[src/rtl/mem_arb_pkg.sv]
// Shared types and constants for the memory-port arbiter: FSM states,
// access-size encodings, requester identifiers and the size-to-span helper.
package mem_arb_pkg;

  typedef enum logic [1:0] {
    IDLE  = 2'd0,
    ISSUE = 2'd1,
    RESP  = 2'd2
  } arb_state_t;

  localparam logic [1:0] SZ_BYTE = 2'b00;
  localparam logic [1:0] SZ_HALF = 2'b01;
  localparam logic [1:0] SZ_WORD = 2'b10;
  localparam logic [1:0] SZ_BAD  = 2'b11;

  typedef enum logic {
    REQ_I = 1'b0,
    REQ_D = 1'b1
  } req_id_t;

  // Offset from the first to the last byte touched by an access of this size.
  function automatic logic [1:0] size_span(input logic [1:0] size);
    case (size)
      SZ_BYTE: size_span = 2'd0;
      SZ_HALF: size_span = 2'd1;
      default: size_span = 2'd3;
    endcase
  endfunction

endpackage

[src/rtl/arb_starve_counter.sv]
// Saturating count of data grants made while a fetch is waiting; at_limit
// tells the arbiter to hand the next grant to the fetch side.
module arb_starve_counter #(
  parameter int unsigned STARVE_LIMIT = 4
) (
  input  logic clk,
  input  logic rst_n,
  input  logic inc,
  input  logic clr,
  output logic at_limit
);

  localparam logic [3:0] LIMIT = 4'(STARVE_LIMIT);

  logic [3:0] cnt;

  always_ff @(posedge clk or negedge rst_n) begin
    if (!rst_n) begin
      cnt <= 4'd0;
    end else if (clr) begin
      cnt <= 4'd0;
    end else if (inc && !at_limit) begin
      cnt <= cnt + 4'd1;
    end
  end

  assign at_limit = (cnt == LIMIT);

endmodule

[src/rtl/mem_port_arbiter.sv]
// Shares one negedge-registered data memory between fetch (I) and
// load/store (D) requesters; one access every two cycles, D has priority.
//
// state | meaning
// IDLE  | no access in flight, waiting for a request
// ISSUE | command on M_*, memory acts at the mid-cycle negedge
// RESP  | RVALID pulse to the served requester; may issue the next access
module mem_port_arbiter
  import mem_arb_pkg::*;
#(
  parameter int unsigned ADDR_W       = 16,
  parameter int unsigned DATA_W       = 32,
  parameter int unsigned STARVE_LIMIT = 4
) (
  input  logic              clk,
  input  logic              rst_n,
  input  logic              i_req,
  input  logic [ADDR_W-1:0] i_addr,
  output logic              i_gnt,
  output logic              i_rvalid,
  output logic [DATA_W-1:0] i_rdata,
  input  logic              d_req,
  input  logic              d_we,
  input  logic [ADDR_W-1:0] d_addr,
  input  logic [DATA_W-1:0] d_wdata,
  input  logic [1:0]        d_size,
  input  logic              d_signed,
  output logic              d_gnt,
  output logic              d_rvalid,
  output logic [DATA_W-1:0] d_rdata,
  output logic              d_err,
  output logic              m_we,
  output logic [ADDR_W-1:0] m_addr,
  output logic [DATA_W-1:0] m_data_in,
  output logic [1:0]        m_data_size,
  output logic              m_signed,
  input  logic [DATA_W-1:0] m_data_out
);

  arb_state_t state, state_nxt;
  req_id_t    owner;
  logic       cmd_we;
  logic       cmd_err;
  logic       at_limit;
  logic       issue_now;
  logic       pick_i;
  logic       pick_d;
  logic       d_bad;
  logic [ADDR_W:0] d_last;

  // Extra carry bit catches accesses whose last byte runs past the top address.
  assign d_last = {1'b0, d_addr} + {{(ADDR_W-1){1'b0}}, size_span(d_size)};
  assign d_bad  = (d_size == SZ_BAD) || d_last[ADDR_W];

  assign issue_now = (state != ISSUE) && (i_req || d_req);
  assign pick_i    = i_req && (!d_req || at_limit);
  assign pick_d    = d_req && !pick_i;

  arb_starve_counter #(
    .STARVE_LIMIT(STARVE_LIMIT)
  ) u_starve (
    .clk     (clk),
    .rst_n   (rst_n),
    .inc     (issue_now && pick_d && i_req),
    .clr     ((issue_now && pick_i) || !i_req),
    .at_limit(at_limit)
  );

  always_ff @(posedge clk or negedge rst_n) begin
    if (!rst_n) begin
      state <= IDLE;
    end else begin
      state <= state_nxt;
    end
  end

  always_comb begin
    state_nxt = state;
    case (state)
      IDLE, RESP: state_nxt = (i_req || d_req) ? ISSUE : IDLE;
      ISSUE:      state_nxt = RESP;
      default:    state_nxt = IDLE;
    endcase
  end

  always_comb begin
    m_we  = 1'b0;
    i_gnt = 1'b0;
    d_gnt = 1'b0;
    if (state == ISSUE) begin
      m_we  = cmd_we;
      i_gnt = (owner == REQ_I);
      d_gnt = (owner == REQ_D);
    end
  end

  // Rejected data accesses keep the previous address and present a word
  // read with write disabled, so the memory sees a harmless cycle.
  always_ff @(posedge clk or negedge rst_n) begin
    if (!rst_n) begin
      owner       <= REQ_I;
      cmd_we      <= 1'b0;
      cmd_err     <= 1'b0;
      m_addr      <= '0;
      m_data_in   <= '0;
      m_data_size <= 2'b00;
      m_signed    <= 1'b0;
    end else if (issue_now) begin
      if (pick_i) begin
        owner       <= REQ_I;
        cmd_we      <= 1'b0;
        cmd_err     <= 1'b0;
        m_addr      <= i_addr;
        m_data_in   <= '0;
        m_data_size <= SZ_WORD;
        m_signed    <= 1'b0;
      end else begin
        owner   <= REQ_D;
        cmd_err <= d_bad;
        if (d_bad) begin
          cmd_we      <= 1'b0;
          m_data_in   <= '0;
          m_data_size <= SZ_WORD;
          m_signed    <= 1'b0;
        end else begin
          cmd_we      <= d_we;
          m_addr      <= d_addr;
          m_data_in   <= d_wdata;
          m_data_size <= d_size;
          m_signed    <= d_signed;
        end
      end
    end
  end

  always_ff @(posedge clk or negedge rst_n) begin
    if (!rst_n) begin
      i_rvalid <= 1'b0;
      i_rdata  <= '0;
      d_rvalid <= 1'b0;
      d_rdata  <= '0;
      d_err    <= 1'b0;
    end else begin
      i_rvalid <= 1'b0;
      d_rvalid <= 1'b0;
      d_err    <= 1'b0;
      if (state == ISSUE) begin
        if (owner == REQ_I) begin
          i_rvalid <= 1'b1;
          i_rdata  <= m_data_out;
        end else begin
          d_rvalid <= 1'b1;
          d_err    <= cmd_err;
          d_rdata  <= (cmd_err || cmd_we) ? '0 : m_data_out;
        end
      end
    end
  end

endmodule
[config.mk]
export PLATFORM = ihp-sg13g2
export DESIGN_NAME = mem_port_arbiter
export DESIGN_NICKNAME = d
export VERILOG_FILES = /design/src/rtl/mem_arb_pkg.sv /design/src/rtl/arb_starve_counter.sv /design/src/rtl/mem_port_arbiter.sv
export SDC_FILE = /design/constraint.sdc
export NUM_CORES = 1
export LEC_CHECK = 0
export ABC_CLOCK_PERIOD_IN_PS = 1300
export BUFFER_PORTS_ARGS = -buffer_cell sg13g2_buf_2
export CAP_MARGIN = 20
export CELL_PAD_IN_SITES_DETAIL_PLACEMENT = 1
export CELL_PAD_IN_SITES_GLOBAL_PLACEMENT = 1
export CORE_ASPECT_RATIO = 1.2
export CORE_MARGIN = 20
export CORE_UTILIZATION = 40
export CTS_BUF_LIST = sg13g2_buf_2 sg13g2_buf_4 sg13g2_buf_8
export CTS_CLUSTER_SIZE = 5
export DETAILED_ROUTE_END_ITERATION = 10
export PLACE_DENSITY_LB_ADDON = 0.1
export SLEW_MARGIN = 20
export SYNTH_ARGS = -nofsm -noshare
export SYNTH_HDL_FRONTEND = slang
export SYNTH_HIERARCHICAL = 1
export SYNTH_SLANG_ARGS = --single-unit
[constraint.sdc]
create_clock -name clk -period 1.3 [get_ports clk]
set_input_delay 0.195 -clock clk [delete_from_list [all_inputs] [get_ports clk]]
set_output_delay 0.195 -clock clk [all_outputs]
set_load 0.05 [all_outputs]
# Word-level counts from Yosys, hierarchy flattened
# Index checks and enable logic that the tools add are counted.
op_classes:
  eq_ne: 7
  addsub: 2
  reduce_logical: 23
  bitwise_logic: 1
  muxes: 27
ops:
  columns: ["op", "count"]
  rows:
  - ["2-to-1 mux 32 bit", 3]
  - ["2-to-1 mux 16 bit", 2]
  - ["adder 16 x 2 -> 17 bit", 1]
  - ["2-to-1 mux 1 bit", 16]
  - ["2-to-1 mux 4 bit", 2]
  - ["one-hot mux 2 bit (2 select lines)", 2]
  - ["logical AND 1 bit", 7]
  - ["AND reduction 2 bit", 3]
  - ["logical OR 1 bit", 5]
  - ["adder 4 x 1 -> 4 bit (second input constant)", 1]
  - ["equality test 2 x 1 -> 1 bit (second input constant)", 2]
  - ["equality test 2 bit (second input constant)", 2]
  - ["equality test 4 x 3 -> 1 bit (second input constant)", 1]
  - ["zero test 1 bit", 4]
  - ["zero test 2 bit", 2]
  - ["2-to-1 mux 2 bit", 2]
  - ["!= test 2 x 1 -> 1 bit (second input constant)", 1]
  - ["!= test 2 bit (second input constant)", 1]
  - ["nonzero test 2 bit", 1]
  - ["OR reduction 2 bit", 1]
  - ["inverter 1 bit", 1]
word_totals:
  in_bits: 104
  ff_bits: 127

# Depth between registers and ports, before layout
# Gate-level depths: netlist (run 1).
depth:
  word_depth: 10
  ltp_mapped: 9

# Cells and area by module
# Netlist (run 1), hierarchy kept.
by_module_without_submodules:
  columns: ["module", "area_each_um2", "n_inst", "cells_per_inst"]
  rows:
  - ["mem_port_arbiter", 9329.0, 1, 489]
  - ["arb_starve_counter", 344.7, 1, 19]

# Worst setup path before layout (run 1)
# Ideal clock, no wire load.
synth_path:
  path_kind: "reg-to-reg"
  from: "reg u_starve.cnt[1]"
  to: "reg m_addr[10]"
  path_stages_with_launch: 10
  synth_period_minus_slack_ps: 1136
  arrival_ps: 1008
  setup_ps: 128
  path_slack_ps: 164
  t_required_ps: 1172
  path_buffers: 2
  cell_sequence: "dfrbpq_1 -> nand2b_1 -> nor3_1 -> nand2b_1 -> a21oi_1 -> nor2_2 -> o21ai_1 -> buf_4 -> buf_8 -> a22oi_1"
synth_via:
  elab_chain_cells: 5
synth_rtl:
  columns: ["element", "line_no", "rtl"]
  rows:
  - ["start, declared", "arb_starve_counter.sv:15", "logic [3:0] cnt;"]
  - ["start signal, assigned", "arb_starve_counter.sv:23", "cnt <= cnt + 4'd1;"]
  - ["equality test 4 x 3 -> 1 bit *", "arb_starve_counter.sv:27", "assign at_limit = (cnt == LIMIT);"]
  - ["net at_limit", "mem_port_arbiter.sv:44", "logic at_limit;"]
  - ["logical OR 1 bit *", "mem_port_arbiter.sv:56", "assign pick_i = i_req && (!d_req || at_limit);"]
  - ["logical AND 1 bit *", "mem_port_arbiter.sv:56", null]
  - ["!= test 2 bit (no line)", null, null]
  - ["AND reduction 2 bit (no line)", null, null]
  - ["end signal, assigned", "mem_port_arbiter.sv:113", "m_addr <= i_addr;"]
  - ["end signal, assigned", "mem_port_arbiter.sv:127", "m_addr <= d_addr;"]
  - ["end, declared", "mem_port_arbiter.sv:33", "output logic [ADDR_W-1:0] m_addr,"]
# The timed path passes the listed nets; every way through them passes the cells marked *.
# A chain may end at the register's enable or synchronous reset.

# Worst setup path after layout (run 1)
layout_path:
  from: "reg u_starve.cnt[2]"
  to: "reg m_data_in[27]"
layout_via:
  elab_chain_cells: 4
layout_rtl:
  columns: ["element", "line_no", "rtl"]
  rows:
  - ["equality test 4 x 3 -> 1 bit", "arb_starve_counter.sv:27", null]
  - ["net at_limit", "mem_port_arbiter.sv:44", null]
  - ["logical OR 1 bit", "mem_port_arbiter.sv:56", null]
  - ["logical AND 1 bit", "mem_port_arbiter.sv:56", null]
  - ["2-to-1 mux 32 bit", "mem_port_arbiter.sv:109", "if (pick_i) begin"]
  - ["end signal, assigned", "mem_port_arbiter.sv:128", "m_data_in <= d_wdata;"]
  - ["end, declared", "mem_port_arbiter.sv:34", "output logic [DATA_W-1:0] m_data_in,"]
# The timed path passes the listed nets, and every way through them passes these cells.

==> run metrics, run 1 <==
status complete, but fails checks; failing checks max-fanout violations; row count 44; Max Root-Sink Buffers 3; RSZ-0062 raised after global routing true; via/cell ratio 5.38; first-pass GRT wire length 36800 µm; setup violators final 0; Top delay family on crit path simple AND/OR/NAND/NOR gates; critical path arrival 1.39 ns; Peak VDD IR 0.0116 V; Syn Inst Count 508; die height 210 µm; Crit. End Element flip-flop; Layout Cells excl Fill 832; Setup Skew 0.00462 ns; synthesized area 9670 µm²; CP max stage delay 0.19 ns; initial DRC count 118; Wirelength per Cell 29.4 µm; TritonCTS clock tree built; number of distinct library cells after synthesis 29; largest net degree at the start of global routing 17; DRT Metal2 WL 13400 µm; NumNets Final 937; max cap viols 0; placed insts 779; Tot Pwr 15400 µW; IO buf count 224; final slew viol count 0; layout cell share with drive strength beyond 1 36.7%; CP Cell Sequence nand2b_1 > nor3_2 > nand2b_2 > and2_2 > nor2_2 > nand3_1 > buf_4 > buf_2 > o21ai_1; Syn Nets 612; final hold vios 0; final hold slack 0.0753 ns; Seq/Total Area, Yosys 64.3%; clock latency on the worst-skew pair 0.30 ns; initial core utilization 41.1%; Die W 182 µm; Metal3 WL post-DR 11000 µm; Syn Area/Cell 19.0 µm²; CTS clk-pin slew, worst paths 0.02 ns; Worst EP required 1.46 ns; # fillers 1552; Fmax 0.812 GHz; Rel. slew slack 86.5%; Placeable Area 23600 µm²; drt first pass iters 4; gr ovfl total 0; DP Worst Slack -0.0619 ns; Clock Sinks 127; CP Launch Point u_starve/cnt[2]; hold-fix buffers at CTS 0; #FFs+latches synth 127; clk root buf buf_8; Yosys top cell area share 64.3%; Tmin final 1.23 ns; ys flop type dfrbpq_1; worst hold path class in2reg; CP max stage cell dfrbpq_1; die area 38300 µm²; Top Ports 225; pins over their fanout limit 1; # DRC 0; GRT Total Usage 8.53%; HPWL Detailed 19900 µm; vias in the first global route 5002; Yosys warnings 4; initial antenna violation count 0; r2r startpoint u_starve/cnt[2]; synth top area cells dfrbpq_1, nand2_1, o21ai_1; Final GP Congestion 0.579; Detail Route Metal4 WL 88 µm; number of diodes 0; Syn-to-layout area delta 37.7%; Worst Path Buf+Inv 2; Vias 4480; CP Max Fanout 8; Crit Path Class reg2reg; Static Leak 0.659 µW; TAP cells 0; CP Launch Type flip-flop; Final Routed Wirelength 24500 µm; min-delay src d_wdata[22]; period utilisation layout 94.8%; utilization after layout 56.6%; Inserted Clock Buffers 49; H-tree Lvls 5; largest area contributor in the netlist dfrbpq_1; power density over the cells 1150 nW/µm²; final worst slack 0.0679 ns; post-route ant nets 0; Worst-Margin Slew 0.339 ns
## cells in the mapped netlist (3+ instances only)
| master | number |
|---|---|
| a21o_1 | 3 |
| a21oi_1 | 3 |
| a22oi_1 | 16 |
| and2_1 | 4 |
| buf_1 | 16 |
| buf_2 | 7 |
| buf_4 | 4 |
| dfrbpq_1 | 127 |
| inv_1 | 53 |
| mux2_1 | 33 |
| nand2_1 | 107 |
| nand2b_1 | 18 |
| nand3_1 | 3 |
| nand4_1 | 4 |
| nor2_1 | 10 |
| o21ai_1 | 84 |
## layer usage
layer	track usage, %	vias up	part of all wire [%]
Metal1	-	2422	-
Metal2	21.6	2041	55
Metal3	13.4	17	45
Metal4	0	0	0.36
Metal5	0	-	0
## per-stage QoR
step           setup TNS, ns  area (µm²)
5_1_grt              -0.0465       13300
6_report                   0       13300
2_1_floorplan              0        9670
3_3_place_gp        -0.00985       12100
4_1_cts                    0       13300
3_5_place_dp          -0.959       12100
## final timing paths
check	end	slack, ns	cells after the start
setup / recovery	m_data_in[27]	0.07	9
hold / removal	m_data_in[22]	0.08	3
setup reg to reg	m_data_in[27]	0.07	9
hold reg to reg	state[0]	0.27	1
max in group asynchronous	state[0]	0.66	3
min in group asynchronous	m_data_in[12]	0.28	2
## registers in the layout, summed over array words and instances (netlist names), 2 cells and up
signal        count
d_rdata          32
i_rdata          32
m_data_in        32
m_addr           16
u_starve/cnt      4
m_data_size       2
state             2
## what timing repair did
item                       4_1_cts  5_1_grt
setup buffers                    0        3
setup endpoints to repair       30       49
hold endpoints to repair         0        0
pin swaps                        0        1
resized for setup                9        8
## tightest hold or removal path: stages
cell	delay, ns
buf_2	0.06
inv_1	0.03
o21ai_1	0.05
## cell type report
| type | count | area [µm²] | area share (%) |
|---|---|---|---|
| flip-flops and latches | 127 | 6220 | 46.7 |
| multi-input cells | 299 | 2920 | 21.9 |
| repair buffers | 302 | 2720 | 20.4 |
| clock buffers | 49 | 1160 | 8.68 |
| inverters | 54 | 296 | 2.22 |
| clock inverters | 1 | 5.44 | 0.0409 |
## kinds of logic (layout without fill, tap and decap cells)
family                    count (synthesis)  after routing  share of synthesized area, %
xor gates and xnor gates                  3              3                         0.450
AOI/OAI and AO/OA                       106            106                          10.3
and+or+nand+nor                         157            157                          12.9
DFF                                     127            127                          64.3
buffers and inverters                    82            406                          5.76
muxes                                    33             33                          6.19
## where the power goes
part | internal (µW) | switching, µW
combinational | 1240 | 2890
sequential | 6840 | 400
clock | 2750 | 1250
## cell usage in the layout, fill, tap and decap left out, drive strengths merged, types with 2 or more instances in the layout
cell type  synthesis  final
nand4              4      4
dfrbpq           127    127
a21o               3      3
mux2              33     33
xor2               2      2
nand2b            19     19
and2               4      4
a21oi              3      3
a22oi             16     16
inv               54     55
o21ai             84     84
nor2              12     12
nor2b              2      2
nand2            108    108
nand3              3      3
buf               28    351
Power figures use the tool's default switching activity.
==> run 2, diff against run 1 <==
--- a/config.mk
+++ b/config.mk
@@ -17,6 +17,7 @@
 export CTS_CLUSTER_SIZE = 5
 export DETAILED_ROUTE_END_ITERATION = 10
 export PLACE_DENSITY_LB_ADDON = 0.1
+export REMOVE_ABC_BUFFERS = 1
 export SLEW_MARGIN = 20
 export SYNTH_ARGS = -nofsm -noshare
 export SYNTH_HDL_FRONTEND = slang
==> run metrics, run 2 (synthesis gave the netlist of run 1 again) <==
clock latency on the worst-skew pair 0.30 ns (about the same); setup violators final 0 (unchanged); Layout Cells excl Fill 840 (+0.96%); drt first pass iters 4 (unchanged); Fmax 0.820 GHz (+1.0%); HPWL Detailed 20100 µm (+1.0%); Max Root-Sink Buffers 3 (unchanged); Setup Skew 0.00456 ns (-0.0000514 ns); largest net degree at the start of global routing 17 (unchanged); number of diodes 0 (unchanged); NumNets Final 945 (+0.85%); r2r startpoint u_starve/cnt[1]; CTS clk-pin slew, worst paths 0.02 ns (about the same); Top Registers d_rdata (32), i_rdata (32), m_data_in (32); Final GP Congestion 0.588 (+1.5%); Static Leak 0.653 µW (-0.97%); Vias 4614 (+3.0%); GRT Total Usage 8.84% (+0.31 points); pins over their fanout limit 1 (unchanged); max cap viols 0 (unchanged); Top delay family on crit path simple AND/OR/NAND/NOR gates; H-tree Lvls 5 (unchanged); Worst EP required 1.46 ns (about the same); gr ovfl total 0 (unchanged); initial core utilization 41.1% (unchanged); Final Routed Wirelength 25000 µm (+2.0%); CP Launch Type flip-flop; worst hold path class in2reg; Worst Path Buf+Inv 2 (unchanged); TritonCTS clock tree built; CP Cell Sequence nand2b_2 > nor3_2 > nand2b_1 > and2_1 > buf_1 > o21ai_1 > buf_4 > a22oi_1; R2R depth 8 (-1); final hold vios 0 (unchanged); row count 44 (unchanged); status complete, but fails checks; Top Ports 225 (unchanged); CP max stage cell o21ai_1; Reg area 6220 µm² (unchanged); final hold slack 0.0751 ns (-0.000166 ns); CP Max Fanout 8 (unchanged); initial antenna violation count 0 (unchanged); Inserted Clock Buffers 49 (unchanged); most frequent cells in the layout buf_2, dfrbpq_1, nand2_1, o21ai_1, buf_8; R2R Setup Slk 0.08 ns (about the same); CP max stage delay 0.21 ns (+0.02 ns); power density over the cells 1150 nW/µm² (-0.49%); post-route ant nets 0 (unchanged); die height 210 µm (unchanged); Tmin final 1.22 ns (-0.0122 ns); critical path arrival 1.38 ns (about the same); first-pass GRT wire length 38300 µm (+4.2%); end of the critical path m_addr[12]; Peak VDD IR 0.0166 V (+43%); commonest non-fill, non-tap cell in the layout buf_2; layout cell share with drive strength beyond 1 37.5% (+0.84 points); Placeable Area 23600 µm² (unchanged); RSZ-0062 raised after global routing true; IO buf count 224 (unchanged); initial DRC count 166 (+41%); stages on the worst setup path 8 (-1); Crit. End Element flip-flop; Clock Sinks 127 (unchanged); Multi-input gate area 2920 µm² (about the same); Syn-to-layout area delta 39.2%; # DRC 0 (unchanged); final slew viol count 0 (unchanged); via/cell ratio 5.49 (+2.0%); vias in the first global route 5237 (+4.7%); # fillers 1551 (-0.064%); die area 38300 µm² (unchanged); placed insts 787 (+1.0%); r2r endpoint m_addr[12]; clk root buf buf_8; failing checks max-fanout violations; CP Launch Point u_starve/cnt[1]; period utilisation layout 93.8% (-0.94 points); Wirelength per Cell 29.7 µm (+1.1%); Worst-Margin Slew 0.429 ns (+0.0897 ns); Rel. slew slack 82.9% (-3.6 points); min-delay src d_wdata[27]; Crit Path Class reg2reg; TAP cells 0 (unchanged); Die W 182 µm (unchanged)
[run 2: changes by cell type in the layout (fill, tap and decap cells not counted), sizes merged]
cell	change
buf	+8
[run 2: per-layer routing]
metal | routed length [µm] | global-route usage [%] | part of all wire, % | vias to the layer above
Metal5 | 0 | 0 | 0 | -
Metal4 | 90 | 0 | 0.36 | 0
Metal3 | 11700 | 14.6 | 47 | 22
Metal2 | 13100 | 21.6 | 53 | 2156
Metal1 | - | - | - | 2436
[run 2: how the worst min path moves through the flow]
stage | cells past startpoint | to
floorplan | 1 | state[0]
global placement | 1 | state[0]
detailed placement | 1 | state[0]
CTS | 3 | m_data_in[27]
global route | 3 | d_rdata[31]
finish | 3 | m_data_in[27]
[run 2: cell type report]
| class | count | area share, % |
|---|---|---|
| clock buffer | 49 | 8.58 |
| inverter | 54 | 2.21 |
| clock inverter | 1 | 0.0404 |
| sequential | 127 | 46.2 |
| timing repair buffer | 310 | 21.3 |
| multi-input combinational | 299 | 21.7 |
[run 2: report_power, final]
part	switching, µW	internal, µW
Clock	1270	2750
Sequential	406	6840
Combinational	2910	1280
[run 2: worst min-delay path: cells and delay by family]
family / cells / cell delay, ns
buf+inv: 2 / 0.09
compound gates: 1 / 0.05
[run 2: what timing repair did]
item / CTS / global route
gates resized for setup: 8 / 16
pin swaps: 1 / 0
setup buffers: 1 / 2
setup endpoints to repair: 39 / 35
hold endpoints to repair: 0 / 0
cloned: 0 / 0
hold buffers: 0 / 0
[run 2: per-stage QoR]
stage	utilization, %	worst slack [ns]	cell area [µm²]	power, µW	TNS, ns
detailed placement	51.7	-0.120	12200	11500	-3.71
global placement	51.7	-0.0340	12200	11400	-1.09
floorplan	-	-0.739	9410	9870	-59.05
global route	57.2	-0.0194	13500	16100	-0.0456
finish	57.2	0.0802	13500	15500	0
CTS	56.9	0.00270	13400	15600	0
==> run 3, diff against run 2 <==
--- a/config.mk
+++ b/config.mk
@@ -5,14 +5,14 @@
 export SDC_FILE = /design/constraint.sdc
 export NUM_CORES = 1
 export LEC_CHECK = 0
-export ABC_CLOCK_PERIOD_IN_PS = 1300
+export ABC_CLOCK_PERIOD_IN_PS = 1000
 export BUFFER_PORTS_ARGS = -buffer_cell sg13g2_buf_2
 export CAP_MARGIN = 20
 export CELL_PAD_IN_SITES_DETAIL_PLACEMENT = 1
 export CELL_PAD_IN_SITES_GLOBAL_PLACEMENT = 1
 export CORE_ASPECT_RATIO = 1.2
 export CORE_MARGIN = 20
-export CORE_UTILIZATION = 40
+export CORE_UTILIZATION = 36
 export CTS_BUF_LIST = sg13g2_buf_2 sg13g2_buf_4 sg13g2_buf_8
 export CTS_CLUSTER_SIZE = 5
 export DETAILED_ROUTE_END_ITERATION = 10
==> constraint.sdc (replaced) <==
create_clock -name clk -period 1 [get_ports clk]
set_input_delay 0.15 -clock clk [delete_from_list [all_inputs] [get_ports clk]]
set_output_delay 0.15 -clock clk [all_outputs]
set_load 0.05 [all_outputs]
==> run metrics, run 3 (synthesis gave the netlist of run 1 again) <==
status complete, but fails checks; failing checks max-fanout violations, negative setup slack; first-pass GRT wire length 38900 µm (+1.6%); r2r startpoint u_starve/cnt[1]; Worst-Margin Slew 0.187 ns (-0.242 ns); Comb power frac 29.2% (+2.1 points); Psw 6130 µW (+33%); Wirelength per Cell 30.4 µm (+2.2%); Die W 190 µm (+4.2%); CP max stage cell dfrbpq_1; Tot Pwr 20800 µW (+34%); Tmin final 1.16 ns (-0.0628 ns); Sequential Power Share 45.4% (-1.5 points); # DRC 0 (unchanged); IO buf count 224 (unchanged); TAP cells 0 (unchanged); switching portion of total power 29.5% (-0.19 points); setup violators final 89 (+89); die area 41600 µm² (+8.8%); power density over the cells 1400 nW/µm² (+22%); TritonCTS clock tree built; initial DRC count 128 (-23%); Vias 4688 (+1.6%); clock power share 25.3% (-0.7 points); number of diodes 0 (unchanged); critical path arrival 1.31 ns (-0.07 ns); CP max stage delay 0.18 ns (-0.03 ns); CP Launch Type flip-flop; Reg area 6220 µm² (unchanged); internal power 14600 µW (+35%); Clock Sinks 127 (unchanged); pins over their fanout limit 1 (unchanged); CP Cell Sequence nand2b_1 > nor3_2 > nand2b_2 > and2_2 > nor2_2 > nand3_1 > buf_8 > buf_16 > o21ai_1; DRT Metal2 WL 14000 µm (+6.4%); row count 46 (+4.5%); Setup Skew 0.00770 ns (+0.00314 ns); Metal3 WL post-DR 12400 µm (+6.0%); Worst EP required 1.16 ns (-0.30 ns); clock latency on the worst-skew pair 0.30 ns (about the same); die height 220 µm (+4.4%); CTS clk-pin slew, worst paths 0.02 ns (about the same); Final Routed Wirelength 26600 µm (+6.5%); most frequent cells in the layout buf_2, dfrbpq_1, nand2_1, o21ai_1, buf_8; clk root buf buf_8; largest net degree at the start of global routing 17 (unchanged); HPWL Detailed 20700 µm (+3.0%); Top Registers d_rdata (32), i_rdata (32), m_data_in (32); H-tree Lvls 5 (unchanged); Placeable Area 26000 µm² (+10%); via/cell ratio 5.35 (-2.6%); vias in the first global route 5418 (+3.5%); final hold vios 0 (unchanged); min-delay src d_wdata[2]; initial core utilization 37.3% (-3.8 points); commonest non-fill, non-tap cell in the layout buf_2; Detail Route Metal4 WL 178 µm (+98%); final slew viol count 0 (unchanged); gr ovfl total 0 (unchanged); Crit. End Element flip-flop; Syn-to-layout area delta 53.0%; post-route ant nets 0 (unchanged); RSZ-0062 raised after global routing true; DP Worst Slack -0.242 ns (-0.122 ns); Static Leak 0.754 µW (+16%); period utilisation layout 116% (+22 points); initial antenna violation count 0 (unchanged); Inserted Clock Buffers 49 (unchanged); Multi-input gate area 2950 µm² (+0.99%); # fillers 1646 (+6.1%); GRT Total Usage 8.30% (-0.54 points); Crit Path Class reg2reg; layout cell share with drive strength beyond 1 41.3% (+3.8 points); Final GP Congestion 0.590 (+0.34%); final hold slack 0.0314 ns (-0.0437 ns); CP Max Fanout 6 (-2); hold-fix buffers at CTS 0 (unchanged); Rel. slew slack 92.5% (+9.7 points); max cap viols 0 (unchanged); Max Root-Sink Buffers 3 (unchanged); worst hold path class in2reg; final worst slack -0.157 ns (-0.237 ns); Fmax 0.864 GHz (+5.4%); Top Ports 225 (unchanged); drt first pass iters 4 (unchanged); Peak VDD IR 0.0121 V (-27%); NumNets Final 981 (+3.8%); CP Launch Point u_starve/cnt[1]
==> run 3: cell count changes in the layout (fill, tap and decap cells not counted), moves of 3 or more <==
cell,previous run,this run
buf_16,0,20
buf_4,4,8
buf_8,58,74
nand2_1,105,102
nand2_2,3,6
==> run 3: layer usage <==
layer / vias to the layer above / global-route usage (%) / share of wire [%]
Metal2: 2140 / 19.7 / 53
Metal4: 0 / 0 / 0.67
Metal1: 2507 / - / -
Metal3: 41 / 14.1 / 47
Metal5: - / 0 / 0
==> run 3: what timing repair did <==
item | 4_1_cts | 5_1_grt
endpoints found under the setup margin | 94 | 118
hold endpoints to repair | 0 | 0
setup buffers | 11 | 13
pin swaps | 19 | 33
gates resized for setup | 48 | 47
==> run 3: power by group through the flow <==
stage | combinational (µW) | sequential (µW) | clock [µW]
2_1_floorplan | 1070 | 11800 | 0
3_3_place_gp | 5500 | 9450 | 0
3_5_place_dp | 5600 | 9460 | 0
4_1_cts | 5780 | 9440 | 5310
5_1_grt | 6410 | 9570 | 5570
6_report | 6070 | 9430 | 5260
==> run 3: worst max-delay path, delay by kind of cell (launching register included) <==
| family | cells | cell delay (ns) |
|---|---|---|
| AOI/OAI and AO/OA | 1 | 0.09 |
| buffers and inverters | 2 | 0.22 |
| DFF | 1 | 0.18 |
| and+or+nand+nor | 6 | 0.52 |
==> run 3: worst paths after layout <==
kind                           endpoint  slack (ns)  cells after the start
max                        m_data_in[1]       -0.16                      9
min reg2reg                m_data_in[9]        0.28                      2
max reg2reg                m_data_in[1]       -0.16                      9
min in group asynchronous    i_rdata[3]        0.23                      2
max in group asynchronous  m_data_in[5]        0.51                      3
min                        m_data_in[2]        0.03                      3
==> run 3: cell type report <==
| cell class | count | area share [%] |
|---|---|---|
| timing repair buffer | 346 | 28.2 |
| sequential | 127 | 42.0 |
| inverter | 54 | 2.01 |
| multi-input combinational | 299 | 19.9 |
| clock buffer | 49 | 7.81 |
| clock inverter | 1 | 0.0368 |
==> run 3: metrics by stage <==
step | instances | area (µm²) | setup TNS (ns) | utilization, %
after floorplan | 480 | 9410 | -95.14 | -
after global placement | 804 | 12600 | -8.49 | 48.4
after detailed placement | 804 | 12600 | -11.95 | 48.4
after CTS | 865 | 14200 | -7.43 | 54.6
after global routing | 876 | 14800 | -16.90 | 57.0
final | 876 | 14800 | -8.23 | 57.0
